[src/rtl/uart_tx_arbiter_if.sv]
// Byte-request, UART-side and status signals of the UART TX arbiter.
// The master side drives requests and tx_ready. The slave side is the arbiter.
interface uart_tx_arbiter_if #(
    parameter int DEPTH = 8
);
    logic                     core_req;
    logic [7:0]               core_data;
    logic                     core_gnt;
    logic                     sid_req;
    logic [7:0]               sid_data;
    logic                     sid_last;
    logic                     sid_gnt;
    logic                     tx_valid;
    logic [7:0]               tx_data;
    logic                     tx_ready;
    logic [$clog2(DEPTH):0]   fifo_count;
    logic                     lock;
    logic                     abort;

    modport master (
        output core_req, core_data, sid_req, sid_data, sid_last, tx_ready,
        input  core_gnt, sid_gnt, tx_valid, tx_data, fifo_count, lock, abort
    );

    modport slave (
        input  core_req, core_data, sid_req, sid_data, sid_last, tx_ready,
        output core_gnt, sid_gnt, tx_valid, tx_data, fifo_count, lock, abort
    );
endinterface

[src/rtl/uart_tx_arbiter.sv]
// Arbitrates core and sID byte writes into a circular TX FIFO that feeds the UART.
// An sID burst holds a lock that shuts out the core. An idle timeout drops the lock.
module uart_tx_arbiter #(
    parameter int DEPTH   = 8,
    parameter int TIMEOUT = 16
) (
    input  logic              clk,
    input  logic              rst,
    uart_tx_arbiter_if.slave  bus
);
    localparam int AW = $clog2(DEPTH);
    localparam int CW = AW + 1;
    localparam int IW = $clog2(TIMEOUT + 1);

    localparam logic [0:0] OPEN     = 1'b0;
    localparam logic [0:0] SID_LOCK = 1'b1;

    logic [0:0]    state;
    logic          prio_sid;
    logic [IW-1:0] idle_cnt;
    logic [7:0]    mem [DEPTH];
    logic [AW-1:0] wr_ptr;
    logic [AW-1:0] rd_ptr;
    logic [CW-1:0] count;

    logic          can_push;
    logic          core_gnt;
    logic          sid_gnt;
    logic          push;
    logic          pop;
    logic          timeout_hit;
    logic [7:0]    push_data;

    // NOTE: every always_comb output gets a default first so no path can infer a latch.
    always_comb begin
        core_gnt = 1'b0;
        sid_gnt  = 1'b0;
        can_push = !rst && (count < CW'(DEPTH));
        if (can_push) begin
            if (state == SID_LOCK) begin
                sid_gnt = bus.sid_req;
            end else if (bus.core_req && bus.sid_req) begin
                sid_gnt  = prio_sid;
                core_gnt = !prio_sid;
            end else begin
                core_gnt = bus.core_req;
                sid_gnt  = bus.sid_req;
            end
        end
        push        = core_gnt || sid_gnt;
        push_data   = sid_gnt ? bus.sid_data : bus.core_data;
        pop         = (count != '0) && bus.tx_ready;
        // Abort is high in the idle cycle whose closing edge brings the count to TIMEOUT.
        timeout_hit = !rst && (state == SID_LOCK) && !sid_gnt
                      && (idle_cnt == IW'(TIMEOUT - 1));
    end

    // NOTE: sequential state uses non-blocking assignments so every register samples pre-edge values.
    always_ff @(posedge clk) begin
        if (rst) begin
            state    <= OPEN;
            prio_sid <= 1'b0;
            idle_cnt <= '0;
            wr_ptr   <= '0;
            rd_ptr   <= '0;
            count    <= '0;
        end else begin
            if (state == OPEN) begin
                if (sid_gnt && !bus.sid_last) state <= SID_LOCK;
            end else if ((sid_gnt && bus.sid_last) || timeout_hit) begin
                state <= OPEN;
            end

            if (sid_gnt || (state == OPEN)) idle_cnt <= '0;
            else                            idle_cnt <= idle_cnt + IW'(1);

            if (core_gnt)     prio_sid <= 1'b1;
            else if (sid_gnt) prio_sid <= 1'b0;

            if (push) wr_ptr <= wr_ptr + AW'(1);
            if (pop)  rd_ptr <= rd_ptr + AW'(1);
            if (push && !pop)      count <= count + CW'(1);
            else if (pop && !push) count <= count - CW'(1);
        end
    end

    // NOTE: storage is cleared on reset so the head reads 8'h00 until the first push.
    always_ff @(posedge clk) begin
        if (rst) begin
            for (int i = 0; i < DEPTH; i++) mem[i] <= 8'h00;
        end else if (push) begin
            mem[wr_ptr] <= push_data;
        end
    end

    assign bus.core_gnt   = core_gnt;
    assign bus.sid_gnt    = sid_gnt;
    assign bus.tx_valid   = (count != '0);
    assign bus.tx_data    = mem[rd_ptr];
    assign bus.fifo_count = count;
    assign bus.lock       = (state == SID_LOCK);
    assign bus.abort      = timeout_hit;
endmodule

[src/flat_wrapper.sv]
// flat-port wrapper written by rule: the top's interface ports become plain ports
module uart_tx_arbiter_flat 
#(
    parameter int DEPTH   = 8,
    parameter int TIMEOUT = 16
)
  (clk, rst, bus_core_req, bus_core_data, bus_sid_req, bus_sid_data, bus_sid_last, bus_tx_ready, bus_core_gnt, bus_sid_gnt, bus_tx_valid, bus_tx_data, bus_fifo_count, bus_lock, bus_abort);
  uart_tx_arbiter_if #(.DEPTH(DEPTH)) bus_i ();
  input  logic clk;
  input  logic rst;
  input wire logic [$bits(bus_i.core_req)-1:0] bus_core_req;
  input wire logic [$bits(bus_i.core_data)-1:0] bus_core_data;
  input wire logic [$bits(bus_i.sid_req)-1:0] bus_sid_req;
  input wire logic [$bits(bus_i.sid_data)-1:0] bus_sid_data;
  input wire logic [$bits(bus_i.sid_last)-1:0] bus_sid_last;
  input wire logic [$bits(bus_i.tx_ready)-1:0] bus_tx_ready;
  output wire logic [$bits(bus_i.core_gnt)-1:0] bus_core_gnt;
  output wire logic [$bits(bus_i.sid_gnt)-1:0] bus_sid_gnt;
  output wire logic [$bits(bus_i.tx_valid)-1:0] bus_tx_valid;
  output wire logic [$bits(bus_i.tx_data)-1:0] bus_tx_data;
  output wire logic [$bits(bus_i.fifo_count)-1:0] bus_fifo_count;
  output wire logic [$bits(bus_i.lock)-1:0] bus_lock;
  output wire logic [$bits(bus_i.abort)-1:0] bus_abort;
  assign bus_i.core_req = bus_core_req;
  assign bus_i.core_data = bus_core_data;
  assign bus_i.sid_req = bus_sid_req;
  assign bus_i.sid_data = bus_sid_data;
  assign bus_i.sid_last = bus_sid_last;
  assign bus_i.tx_ready = bus_tx_ready;
  assign bus_core_gnt = bus_i.core_gnt;
  assign bus_sid_gnt = bus_i.sid_gnt;
  assign bus_tx_valid = bus_i.tx_valid;
  assign bus_tx_data = bus_i.tx_data;
  assign bus_fifo_count = bus_i.fifo_count;
  assign bus_lock = bus_i.lock;
  assign bus_abort = bus_i.abort;
  uart_tx_arbiter #(.DEPTH(DEPTH), .TIMEOUT(TIMEOUT)) u_core (.clk(clk), .rst(rst), .bus(bus_i));
endmodule
[config.mk]
export PLATFORM = ihp-sg13g2
export DESIGN_NAME = uart_tx_arbiter_flat
export DESIGN_NICKNAME = d
export VERILOG_FILES = /design/src/rtl/uart_tx_arbiter_if.sv /design/src/rtl/uart_tx_arbiter.sv /design/src/flat_wrapper.sv
export SDC_FILE = /design/constraint.sdc
export NUM_CORES = 1
export LEC_CHECK = 0
export BUFFER_PORTS_ARGS = -buffer_cell sg13g2_buf_2
export CAP_MARGIN = 20
export CORE_UTILIZATION = 40
export DETAILED_ROUTE_END_ITERATION = 16
export GPL_ROUTABILITY_DRIVEN = 0
export GPL_TIMING_DRIVEN = 0
export PLACE_DENSITY_LB_ADDON = 0.3
export SYNTH_ARGS = -nofsm -noshare
export SYNTH_HDL_FRONTEND = slang
export SYNTH_SLANG_ARGS = --single-unit
[constraint.sdc]
create_clock -name clk -period 1.2 [get_ports clk]
set_input_delay 0.24 -clock clk [delete_from_list [all_inputs] [get_ports clk]]
set_output_delay 0.24 -clock clk [all_outputs]
set_load 0.005 [all_outputs]
# Word-level counts from Yosys, hierarchy flattened
# Memories as Yosys holds them, arrays and structs flattened. A register that Yosys moved wholly into a read port is not among the register bits.
# Cells that the tools add are included.
# totals
ff_bits	17
mem_bits_rw	64
inputBits	22
output_inout_bits	17
word_cells	63
n_memories	1
# classes
add_sub_neg	5
magnitude_cmp	1
eq_ne	1
mux	24
n_bitwise	1
n_reduce_logical	24
# memory_table
name	words	word_bits	read_ports	rd_clocked_by_memory_dff	write_ports	line_no	text
u_core.mem	8	8	1	1	8	uart_tx_arbiter.sv:21	logic [7:0] mem [DEPTH];
# op_table
cell	count
$mux 1	17
$mux 8	2
$logic_and 1x1->1	10
$mux 3	3
$mux 4	2
$reduce_or 8->1	1
$add 3x1->3 const B	2
$logic_not 1->1	6
$add 5x1->5 const B	1
$eq 5x4->1 const B	1
$add 4x1->4 const B	1
$lt 4x4->1 const B	1
$reduce_bool 2->1	2
$reduce_bool 4->1	1
$sub 4x1->4 const B	1
$logic_or 1x1->1	3
$reduce_or 2->1	1
$not 1->1	1

# Depth between registers and ports, before layout
# Gate-level depths: netlist of the first run.
# logic_depth
ltp_word	10
ltp_mapped	8
mapped_depth_nobuf	6

# Worst setup path after synthesis of the first run
# Ideal clock, no wire load.
# synth_timing
path_type	reg2out
startpoint	reg (tool-made name)
endpoint	out bus_tx_data[0]
arrival_ns	0.945
required_ns	0.960
path_slack_ns	0.015
stages_incl_launch_ff	5
path_buffers	2
cell_sequence	dfrbpq_1 > buf_2 > buf_2 > mux4_1 > mux2_1
# synth_lines
item	line_no	text
end: declaration	flat_wrapper.sv:20	output wire logic [$bits(bus_i.tx_data)-1:0] bus_tx_data;

==> metrics.txt, run 1 <==
PwrDens=788 nW/um2; initial antenna violation count=0; Min-Delay Path Class=in2reg; final non-filler cell total=556; IO Port Bufs=37; CP arrival=1.15 ns; failing checks=fanout limit, setup timing; hold depth=4; gr usage total=6.76%; n_diodes=0; TritonCTS buffer count=17; CORE AREA=19100 um2; first-pass GRT wire length=22.5 mm; CTS tree=built; post-cts hold buffer count=0; flop2flop setup slack=-0.09 ns; Routed Wire Length=15.1 mm; worst-margin pin slew=0.320 ns; Max-Cap Viols=0; Max clock buf depth=2; RSZ-0062 raised after global routing=true; area of the multi-input gates=3510 um2; relative slew slack=87.2%; fin nets=568; hold_sp=bus_sid_last; register area share after synthesis=52.0%; maximum level of the CTS H-tree=4; die area=30900 um2; startpoint types=register; R2R Path End=u_core.mem[6][1]$_SDFFCE_PN0P_; vias in the first global route=3247; P&R area growth vs syn=30.9%; Die Y=176 um; Post-DRT Antenna Nets=0; DRT iter0 DRCs=157; syn_area_per_cell=21.9 um2; Sequential Area=4130 um2; critical path capture point type=output port; Slew Viols, Final=0; synth unique cells=31; Static Leak=622 nW; Post-Place Worst Slack=-0.489 ns; initial core utilization=41.5%; number of placement rows=36; detailed placement HPWL=10.1 mm; clk sink count=84; Die X=176 um; top cells by area, synth=dfrbpq_1, mux2_1, mux4_1; detailed-route via count=3093; cells after synthesis=362; Period minus WS final=1.39 ns; DRT Pass-1 Iters=4; Top FF cell, synth=dfrbpq_1; register bit count reported by yosys=84; max-fanout violation count=1; Final Hold Fails=0; Syn Std Cell Area=7920 um2; largest area contributor in the netlist=dfrbpq_1; f_max=720 MHz; clk_skew=0.00801 ns; Tap Count=0; Remaining Overflow, GRT=0; I/O pin total=39; fin worst setup slack=-0.188 ns; WHS Endpoint=u_core.bus.lock$_SDFF_PP0_; remaining routing DRC violations=0; status=finished with violations; vias per cell=5.56; synth warn=1; Fillers=1000; Reg2Reg Depth=9; clock latency on the worst-skew pair=0.30 ns; Worst Path Max Fanout=8; routed len/inst=27.2 um; Reg2Reg Launch Point=u_core.bus.fifo_count[3]$_SDFFE_PP0P_; largest net degree at the start of global routing=17; Root Driver=buf_8; period utilisation layout=116%; clock-pin transition on the worst setup and hold timing paths=0.03 ns; Synth top area share=52.0%; Placed Cells=494; final setup fails=58; WP data required=0.96 ns; VDD IR max=0.00620 V; share of cells above drive strength 1=21.0%; critical path type=reg2out
-- layout by cell type, fill, tap and decap left out, types with 3 or more instances in the layout --
master,count
buf_8,12
dfrbpq_2,6
buf_16,19
nand3_1,7
nor2b_1,64
buf_1,51
buf_2,46
tiehi,84
dfrbpq_1,78
mux2_2,7
nor2_1,14
xnor2_1,3
a22oi_1,3
buf_4,6
nor2b_2,3
nor2_2,3
inv_1,18
xor2_1,9
mux2_1,73
mux4_1,16
nor3_2,6
nand2_1,3
a21oi_1,3
nand2b_2,3
-- Yosys cell counts (3+ instances only) --
cell type	instances
a21oi_1	4
a22oi_1	3
buf_1	12
buf_2	19
dfrbpq_1	84
inv_1	6
mux2_1	80
mux4_1	16
nand2_1	5
nand2b_1	3
nand3_1	7
nor2_1	16
nor2b_1	67
nor3_1	8
nor4_1	3
xnor2_1	3
xor2_1	9
-- power breakdown --
part / internal, mW / switching [mW]
clock: 2.02 / 0.926
combinational: 0.622 / 0.516
sequential: 4.00 / 0.0819
-- through the flow --
stage / power, mW / hold WS (ns) / setup TNS, ns / area [um2] / utilization [%]
global route: 8.47 / 0.138 / -9.55 / 10400 / 54.4
global placement: 5.14 / 0.291 / -11.66 / 8860 / 46.4
detailed placement: 5.17 / 0.293 / -28.41 / 8940 / 46.9
finish: 8.17 / 0.164 / -3.51 / 10400 / 54.4
floorplan: 4.85 / 0.278 / 0 / 8520 / -
CTS: 8.22 / 0.151 / -1.74 / 10100 / 52.8
-- routing by layer --
layer	wire [um]	vias up	global-route usage, %
Metal1	-	1624	-
Metal2	8390	1403	17.7
Metal3	6220	61	10.2
Metal4	498	5	0
Metal5	17	-	0
-- flip-flops by register name (all words and copies together) (netlist names), named ones only --
register               count
u_core.mem                64
u_core.idle_cnt            5
u_core.bus.fifo_count      4
u_core.rd_ptr              3
u_core.wr_ptr              3
u_core.bus.lock            1
u_core.prio_sid            1
-- kinds of logic after synthesis --
group | Yosys count | synth area share (%)
simple gates | 116 | 13.2
mux | 96 | 26.0
flops | 84 | 52.0
buf+inv | 42 | 5.06
xor+xnor | 12 | 2.20
compound gates | 11 | 1.49
other cells | 1 | 0.0916
-- layout make-up --
class | count | area share (%)
Sequential cell | 84 | 39.8
Buffer | 24 | 3.10
Clock inverter | 12 | 0.630
Clock buffer | 17 | 7.23
Tie cell | 84 | 5.88
Inverter | 7 | 0.420
Multi-Input combinational cell | 235 | 33.8
Timing Repair Buffer | 93 | 9.15
-- what timing repair did --
item | 4_1_cts | 5_1_grt
endpoints found under the setup margin | 85 | 86
pin swaps | 4 | 13
setup buffers | 20 | 25
hold endpoints to repair | 0 | 0
resized for setup | 38 | 36
-- worst max path at each step --
stage	startpoint	end	slack [ns]	cells after the start
global route	register	bus_tx_data[0]	-0.27	5
finish	register	bus_tx_data[0]	-0.19	5
floorplan	register	bus_tx_data[0]	0.02	4
global placement	register	bus_tx_data[5]	-0.25	5
detailed placement	register	bus_tx_data[0]	-0.49	6
CTS	register	bus_tx_data[0]	-0.23	6
-- critical path: stages (launching register included) --
cell and delay, ns:
dfrbpq_2 0.23, buf_16 0.09, buf_16 0.08, mux4_1 0.22
mux2_1 0.14, buf_2 0.09
No activity file was read; power rests on OpenSTA's default activity.
==> inputs of run 2 (changes only) <==
--- a/config.mk
+++ b/config.mk
@@ -8,10 +8,12 @@
 export BUFFER_PORTS_ARGS = -buffer_cell sg13g2_buf_2
 export CAP_MARGIN = 20
 export CORE_UTILIZATION = 40
+export CTS_BUF_LIST = sg13g2_buf_16
 export DETAILED_ROUTE_END_ITERATION = 16
 export GPL_ROUTABILITY_DRIVEN = 0
 export GPL_TIMING_DRIVEN = 0
 export PLACE_DENSITY_LB_ADDON = 0.3
+export RECOVER_POWER = 50
 export SYNTH_ARGS = -nofsm -noshare
 export SYNTH_HDL_FRONTEND = slang
 export SYNTH_SLANG_ARGS = --single-unit
==> metrics.txt, run 2 (synthesized netlist as in run 1, its figures left out) <==
fin worst setup slack=-0.0998 ns (was -0.188 ns); share of cells above drive strength 1=18.5% (was 21.0%); routed len/inst=27.2 um (about the same); register with the most flip-flops=u_core.mem (unchanged); TritonCTS buffer count=17 (unchanged); initial core utilization=41.5% (unchanged); clk_skew=0.00668 ns (was 0.00801 ns); remaining routing DRC violations=0 (unchanged); Final Util=53.7% (was 54.4%); setup TNS=-2.28 ns (was -3.51 ns); CTS tree=built (unchanged); detailed-route via count=3021 (was 3093); vias in the first global route=3214 (was 3247); first-pass GRT wire length=22.3 mm (was 22.5 mm); worst-margin pin slew=0.319 ns (was 0.320 ns); Fillers=1016 (was 1000); PwrDens=813 nW/um2 (was 788 nW/um2); Placed Cells=494 (unchanged); RSZ-0062 raised after global routing=true (unchanged); Die Y=176 um (unchanged); Min-Delay Path Class=in2reg (unchanged); I/O pin total=39 (unchanged); final setup fails=72 (was 58); IO Port Bufs=37 (unchanged); Remaining Overflow, GRT=0 (unchanged); Die X=176 um (unchanged); VDD IR max=0.00837 V (was 0.00620 V); Metal2 WL=8.37 mm (was 8.39 mm); n_diodes=0 (unchanged); Post-DRT Antenna Nets=0 (unchanged); detailed placement HPWL=10.1 mm (unchanged); Post-Place Worst Slack=-0.489 ns (unchanged); CP Cell Sequence=buf_4 > mux4_1 > mux2_1 > buf_2 (was buf_16 > buf_16 > mux4_1 > mux2_1 > buf_2); DRT Pass-1 Iters=4 (unchanged); most frequent cells in the layout=tiehi, dfrbpq_1, mux2_1, nor2b_1, buf_1 (unchanged); critical path capture point type=output port (unchanged); routed wl Metal4=336 um (was 498 um); clock-pin transition on the worst setup and hold timing paths=0.02 ns (was 0.03 ns); CORE AREA=19100 um2 (unchanged); initial antenna violation count=0 (unchanged); failing checks=fanout limit, setup timing (unchanged); Period minus WS final=1.30 ns (was 1.39 ns); relative slew slack=87.3% (was 87.2%); commonest non-fill, non-tap cell in the layout=tiehi (unchanged); fin nets=559 (was 568); Worst path max stage delay=0.25 ns (was 0.23 ns); number of placement rows=36 (unchanged); Routed Wire Length=14.9 mm (was 15.1 mm); clock latency on the worst-skew pair=0.22 ns (was 0.30 ns); Slew Viols, Final=0 (unchanged); largest net degree at the start of global routing=17 (unchanged); max reg flops=64 (unchanged); Metal3 wire len=6.17 mm (was 6.22 mm); P&R area growth vs syn=29.4% (was 30.9%); final non-filler cell total=547 (was 556); Max clock buf depth=2 (unchanged); Max-Cap Viols=0 (unchanged); WP data required=0.96 ns (about the same); Tap Count=0 (unchanged); clk sink count=84 (unchanged); vias per cell=5.52 (was 5.56); Worst Path Max Fanout=4 (was 8); status=finished with violations (unchanged); CP arrival=1.06 ns (was 1.15 ns); Root Driver=buf_16 (was buf_8); period utilisation layout=108% (was 116%); slowest CP cell=mux4_1 (was dfrbpq_2); Final Hold Fails=0 (unchanged); startpoint types=register (unchanged); max-fanout violation count=1 (unchanged); DRT iter0 DRCs=175 (was 157); f_max=769 MHz (was 720 MHz); gr usage total=6.65% (was 6.76%); critical path type=reg2out (unchanged); die area=30900 um2 (unchanged); maximum level of the CTS H-tree=4 (unchanged); post-cts hold buffer count=0 (unchanged); top layer in use=Metal4 (was Metal5); Static Leak=625 nW (was 622 nW)
-- run 2: cell types whose count changed in the layout (fill, tap and decap cells not counted), sizes merged --
cell and change:
buf -9
-- run 2: what timing repair did --
| item | in CTS | in global routing |
|---|---|---|
| pin swaps | 6 | 10 |
| gates resized for setup | 47 | 17 |
| setup buffers | 12 | 22 |
| setup endpoints to repair | 83 | 86 |
-- run 2: metrics by stage --
stage                     total power, mW  hold WS [ns]  instance area, um2
final                                8.33         0.256               10200
after global routing                 8.60         0.250               10200
after CTS                            8.26         0.229               10100
after detailed placement             5.17         0.293                8940
after global placement               5.14         0.291                8860
after floorplan                      4.85         0.278                8520
-- run 2: final cells by class --
cell class / instances / area, um2 / area share (%)
buffer: 25 / 376 / 3.67
clock buffer: 17 / 771 / 7.53
clock inverter: 12 / 65.3 / 0.638
inverter: 7 / 43.5 / 0.425
multi-input combinational: 235 / 3470 / 33.8
sequential: 84 / 4120 / 40.2
tie: 84 / 610 / 5.95
timing repair buffer: 83 / 797 / 7.77
-- run 2: report_power, final --
| part | total (mW) | switching, mW | internal, mW |
|---|---|---|---|
| sequential | 4.07 | 0.0718 | 4.00 |
| combinational | 1.25 | 0.542 | 0.709 |
| clock | 3.01 | 0.937 | 2.07 |
| total | 8.33 | 1.55 | 6.78 |
-- run 2: final timing paths --
path	cells past startpoint	to	slack [ns]	startpoint
worst max-delay path	4	bus_tx_data[4]	-0.1	register
worst min-delay path	4	u_core.bus.lock$_SDFF_PP0_	0.26	bus_sid_last
worst max register to register	7	u_core.mem[6][1]$_SDFFCE_PN0P_	-0.05	u_core.bus.lock$_SDFF_PP0_
worst min register to register	2	u_core.wr_ptr[0]$_SDFFE_PP0P_	0.30	u_core.wr_ptr[0]$_SDFFE_PP0P_
-- run 2: worst max-delay path, delay by kind of cell (launching register included) --
family	cells	cell delay, ns
buffers and inverters	2	0.24
flip-flops	1	0.22
multiplexers	2	0.39
-- run 2: per-layer routing --
layer | global-route usage (%) | vias to the layer above
Metal1 | - | 1605
Metal2 | 17.6 | 1358
Metal3 | 9.88 | 58
Metal4 | 0 | 0
Metal5 | 0 | -
==> inputs of run 3 (changes only) <==
--- a/config.mk
+++ b/config.mk
@@ -7,6 +7,7 @@
 export LEC_CHECK = 0
 export BUFFER_PORTS_ARGS = -buffer_cell sg13g2_buf_2
 export CAP_MARGIN = 20
+export CORE_ASPECT_RATIO = 0.8
 export CORE_UTILIZATION = 40
 export CTS_BUF_LIST = sg13g2_buf_16
 export DETAILED_ROUTE_END_ITERATION = 16
==> metrics.txt, run 3 (synthesized netlist as in run 1, its figures left out) <==
TritonCTS buffer count=17 (unchanged); Post-DRT Antenna Nets=0 (unchanged); gr usage total=6.82% (was 6.65%); initial antenna violation count=0 (unchanged); Tap Count=0 (unchanged); part of the power in registers=49.0% (was 48.9%); maximum level of the CTS H-tree=4 (unchanged); startpoint types=register (unchanged); most frequent cells in the layout=tiehi, dfrbpq_1, mux2_1, nor2b_1, buf_1 (unchanged); commonest non-fill, non-tap cell in the layout=tiehi (unchanged); I/O pin total=39 (unchanged); worst-margin pin slew=0.366 ns (was 0.319 ns); critical path capture point type=output port (unchanged); Die Y=161 um (was 176 um); register with the most flip-flops=u_core.mem (unchanged); Final Hold Fails=0 (unchanged); DRT Pass-1 Iters=4 (unchanged); fin worst setup slack=-0.121 ns (was -0.0998 ns); relative slew slack=85.4% (was 87.3%); Clk pwr share=36.0% (was 36.1%); n_diodes=0 (unchanged); largest net degree at the start of global routing=17 (unchanged); area of the multi-input gates=3450 um2 (was 3470 um2); VDD IR max=0.0124 V (was 0.00837 V); f_max=757 MHz (was 769 MHz); Period minus WS final=1.32 ns (was 1.30 ns); P&R area growth vs syn=30.8% (was 29.4%); failing checks=fanout limit, setup timing (unchanged); CP arrival=1.08 ns (was 1.06 ns); clk_skew=0.00816 ns (was 0.00668 ns); flop2flop setup slack=-0.03 ns (was -0.05 ns); IO Port Bufs=37 (unchanged); CTS tree=built (unchanged); remaining routing DRC violations=0 (unchanged); CP Cell Sequence=buf_8 > buf_1 > mux4_1 > mux2_1 > buf_2 (was buf_4 > mux4_1 > mux2_1 > buf_2); hold depth=4 (unchanged); initial core utilization=41.7% (was 41.5%); Worst path max stage delay=0.26 ns (was 0.25 ns); R2R Path End=u_core.mem[0][0]$_SDFFCE_PN0P_ (was u_core.mem[6][1]$_SDFFCE_PN0P_); period utilisation layout=110% (was 108%); Die X=192 um (was 176 um); RSZ-0062 raised after global routing=true (unchanged); vias per cell=5.46 (was 5.52); final non-filler cell total=554 (was 547); Root Driver=buf_16 (unchanged); clock-pin transition on the worst setup and hold timing paths=0.02 ns (about the same); Reg2Reg Depth=8 (was 7); detailed placement HPWL=10.2 mm (was 10.1 mm); status=finished with violations (unchanged); detailed-route via count=3026 (was 3021); Min-Delay Path Class=in2reg (unchanged); Static Leak=616 nW (was 625 nW); Internal=6.78 mW (about the same); clk sink count=84 (unchanged); Fillers=997 (was 1016); share of cells above drive strength 1=18.4% (was 18.5%); Reg2Reg Launch Point=u_core.bus.lock$_SDFF_PP0_ (unchanged); DRT iter0 DRCs=134 (was 175); Logic pwr share=14.9% (was 15.0%); WHS=0.256 ns (about the same); number of placement rows=32 (was 36); hold_sp=bus_sid_last (unchanged); die area=30900 um2 (about the same); Worst Path Max Fanout=3 (was 4); max-fanout violation count=1 (unchanged); Switching Share=18.4% (was 18.6%); WP data required=0.96 ns (about the same); PwrDens=802 nW/um2 (was 813 nW/um2); critical path type=reg2out (unchanged); Slew Viols, Final=0 (unchanged); first-pass GRT wire length=22.8 mm (was 22.3 mm); CORE AREA=19000 um2 (was 19100 um2); Remaining Overflow, GRT=0 (unchanged); Sequential Area=4120 um2 (about the same); Routed Wire Length=15.3 mm (was 14.9 mm); max reg flops=64 (unchanged); slowest CP cell=mux4_1 (unchanged); fin nets=566 (was 559); clock latency on the worst-skew pair=0.22 ns (about the same); routed len/inst=27.6 um (was 27.2 um); vias in the first global route=3188 (was 3214); WHS Endpoint=u_core.bus.lock$_SDFF_PP0_ (unchanged); final setup fails=56 (was 72); Placed Cells=494 (unchanged); NetSw=1.53 mW (was 1.55 mW); Max-Cap Viols=0 (unchanged); Max clock buf depth=2 (unchanged)
-- run 3: cell count changes in the layout (fill, tap and decap cells not counted) --
cell,delta
buf_4,+4
mux2_2,-6
mux2_1,+6
dfrbpq_1,-1
buf_16,+1
buf_1,+1
dfrbpq_2,+1
buf_2,+1
-- run 3: routing by layer --
layer / global-route usage (%) / part of all wire (%) / wire length [um]
Metal4: 0.399 / 2.7 / 413
Metal3: 11.3 / 45 / 6800
Metal5: 0 / 0 / 0
Metal2: 16.0 / 53 / 8050
-- run 3: how the worst max path moves through the flow --
stage,startpoint,slack [ns],to,depth (start not counted)
2_1_floorplan,register,0.02,bus_tx_data[0],4
3_3_place_gp,register,-0.27,bus_tx_data[7],5
3_5_place_dp,register,-0.54,bus_tx_data[7],6
6_report,register,-0.12,bus_tx_data[6],5
4_1_cts,register,-0.16,bus_tx_data[5],6
5_1_grt,register,-0.18,bus_tx_data[5],6
-- run 3: timing repair --
action / 4_1_cts / 5_1_grt
pin swaps: 5 / 6
setup buffers: 18 / 16
setup endpoints to repair: 79 / 86
hold buffers: 0 / 0
gates resized for setup: 34 / 28
-- run 3: area by class of cell --
| cell class | count | share of cell area [%] |
|---|---|---|
| Tie cell | 84 | 5.89 |
| Buffer | 32 | 4.52 |
| Multi-Input combinational cell | 235 | 33.4 |
| Clock buffer | 17 | 7.45 |
| Timing Repair Buffer | 83 | 7.95 |
| Inverter | 7 | 0.420 |
| Sequential cell | 84 | 39.8 |
| Clock inverter | 12 | 0.631 |
-- run 3: metrics by stage --
step / setup WS [ns] / power (mW) / util (%) / area (um2) / setup TNS, ns
2_1_floorplan: 0.0152 / 4.85 / - / 8520 / 0
3_3_place_gp: -0.267 / 5.14 / 46.7 / 8860 / -11.92
3_5_place_dp: -0.541 / 5.17 / 47.1 / 8940 / -29.04
4_1_cts: -0.162 / 8.28 / 53.3 / 10100 / -1.14
5_1_grt: -0.177 / 8.58 / 54.5 / 10400 / -8.63
6_report: -0.121 / 8.31 / 54.5 / 10400 / -1.41
-- run 3: power groups by stage --
stage	clock [mW]	combinational, mW	sequential [mW]
6_report	2.99	1.24	4.07
3_5_place_dp	0	1.08	4.09
2_1_floorplan	0	0.765	4.08
5_1_grt	3.15	1.35	4.09
4_1_cts	3.04	1.16	4.07
3_3_place_gp	0	1.05	4.09
-- run 3: critical path: cells and delay by family (launching register included) --
| family | cells | cell delay (ns) |
|---|---|---|
| buf+inv | 3 | 0.29 |
| flops | 1 | 0.18 |
| mux | 2 | 0.39 |
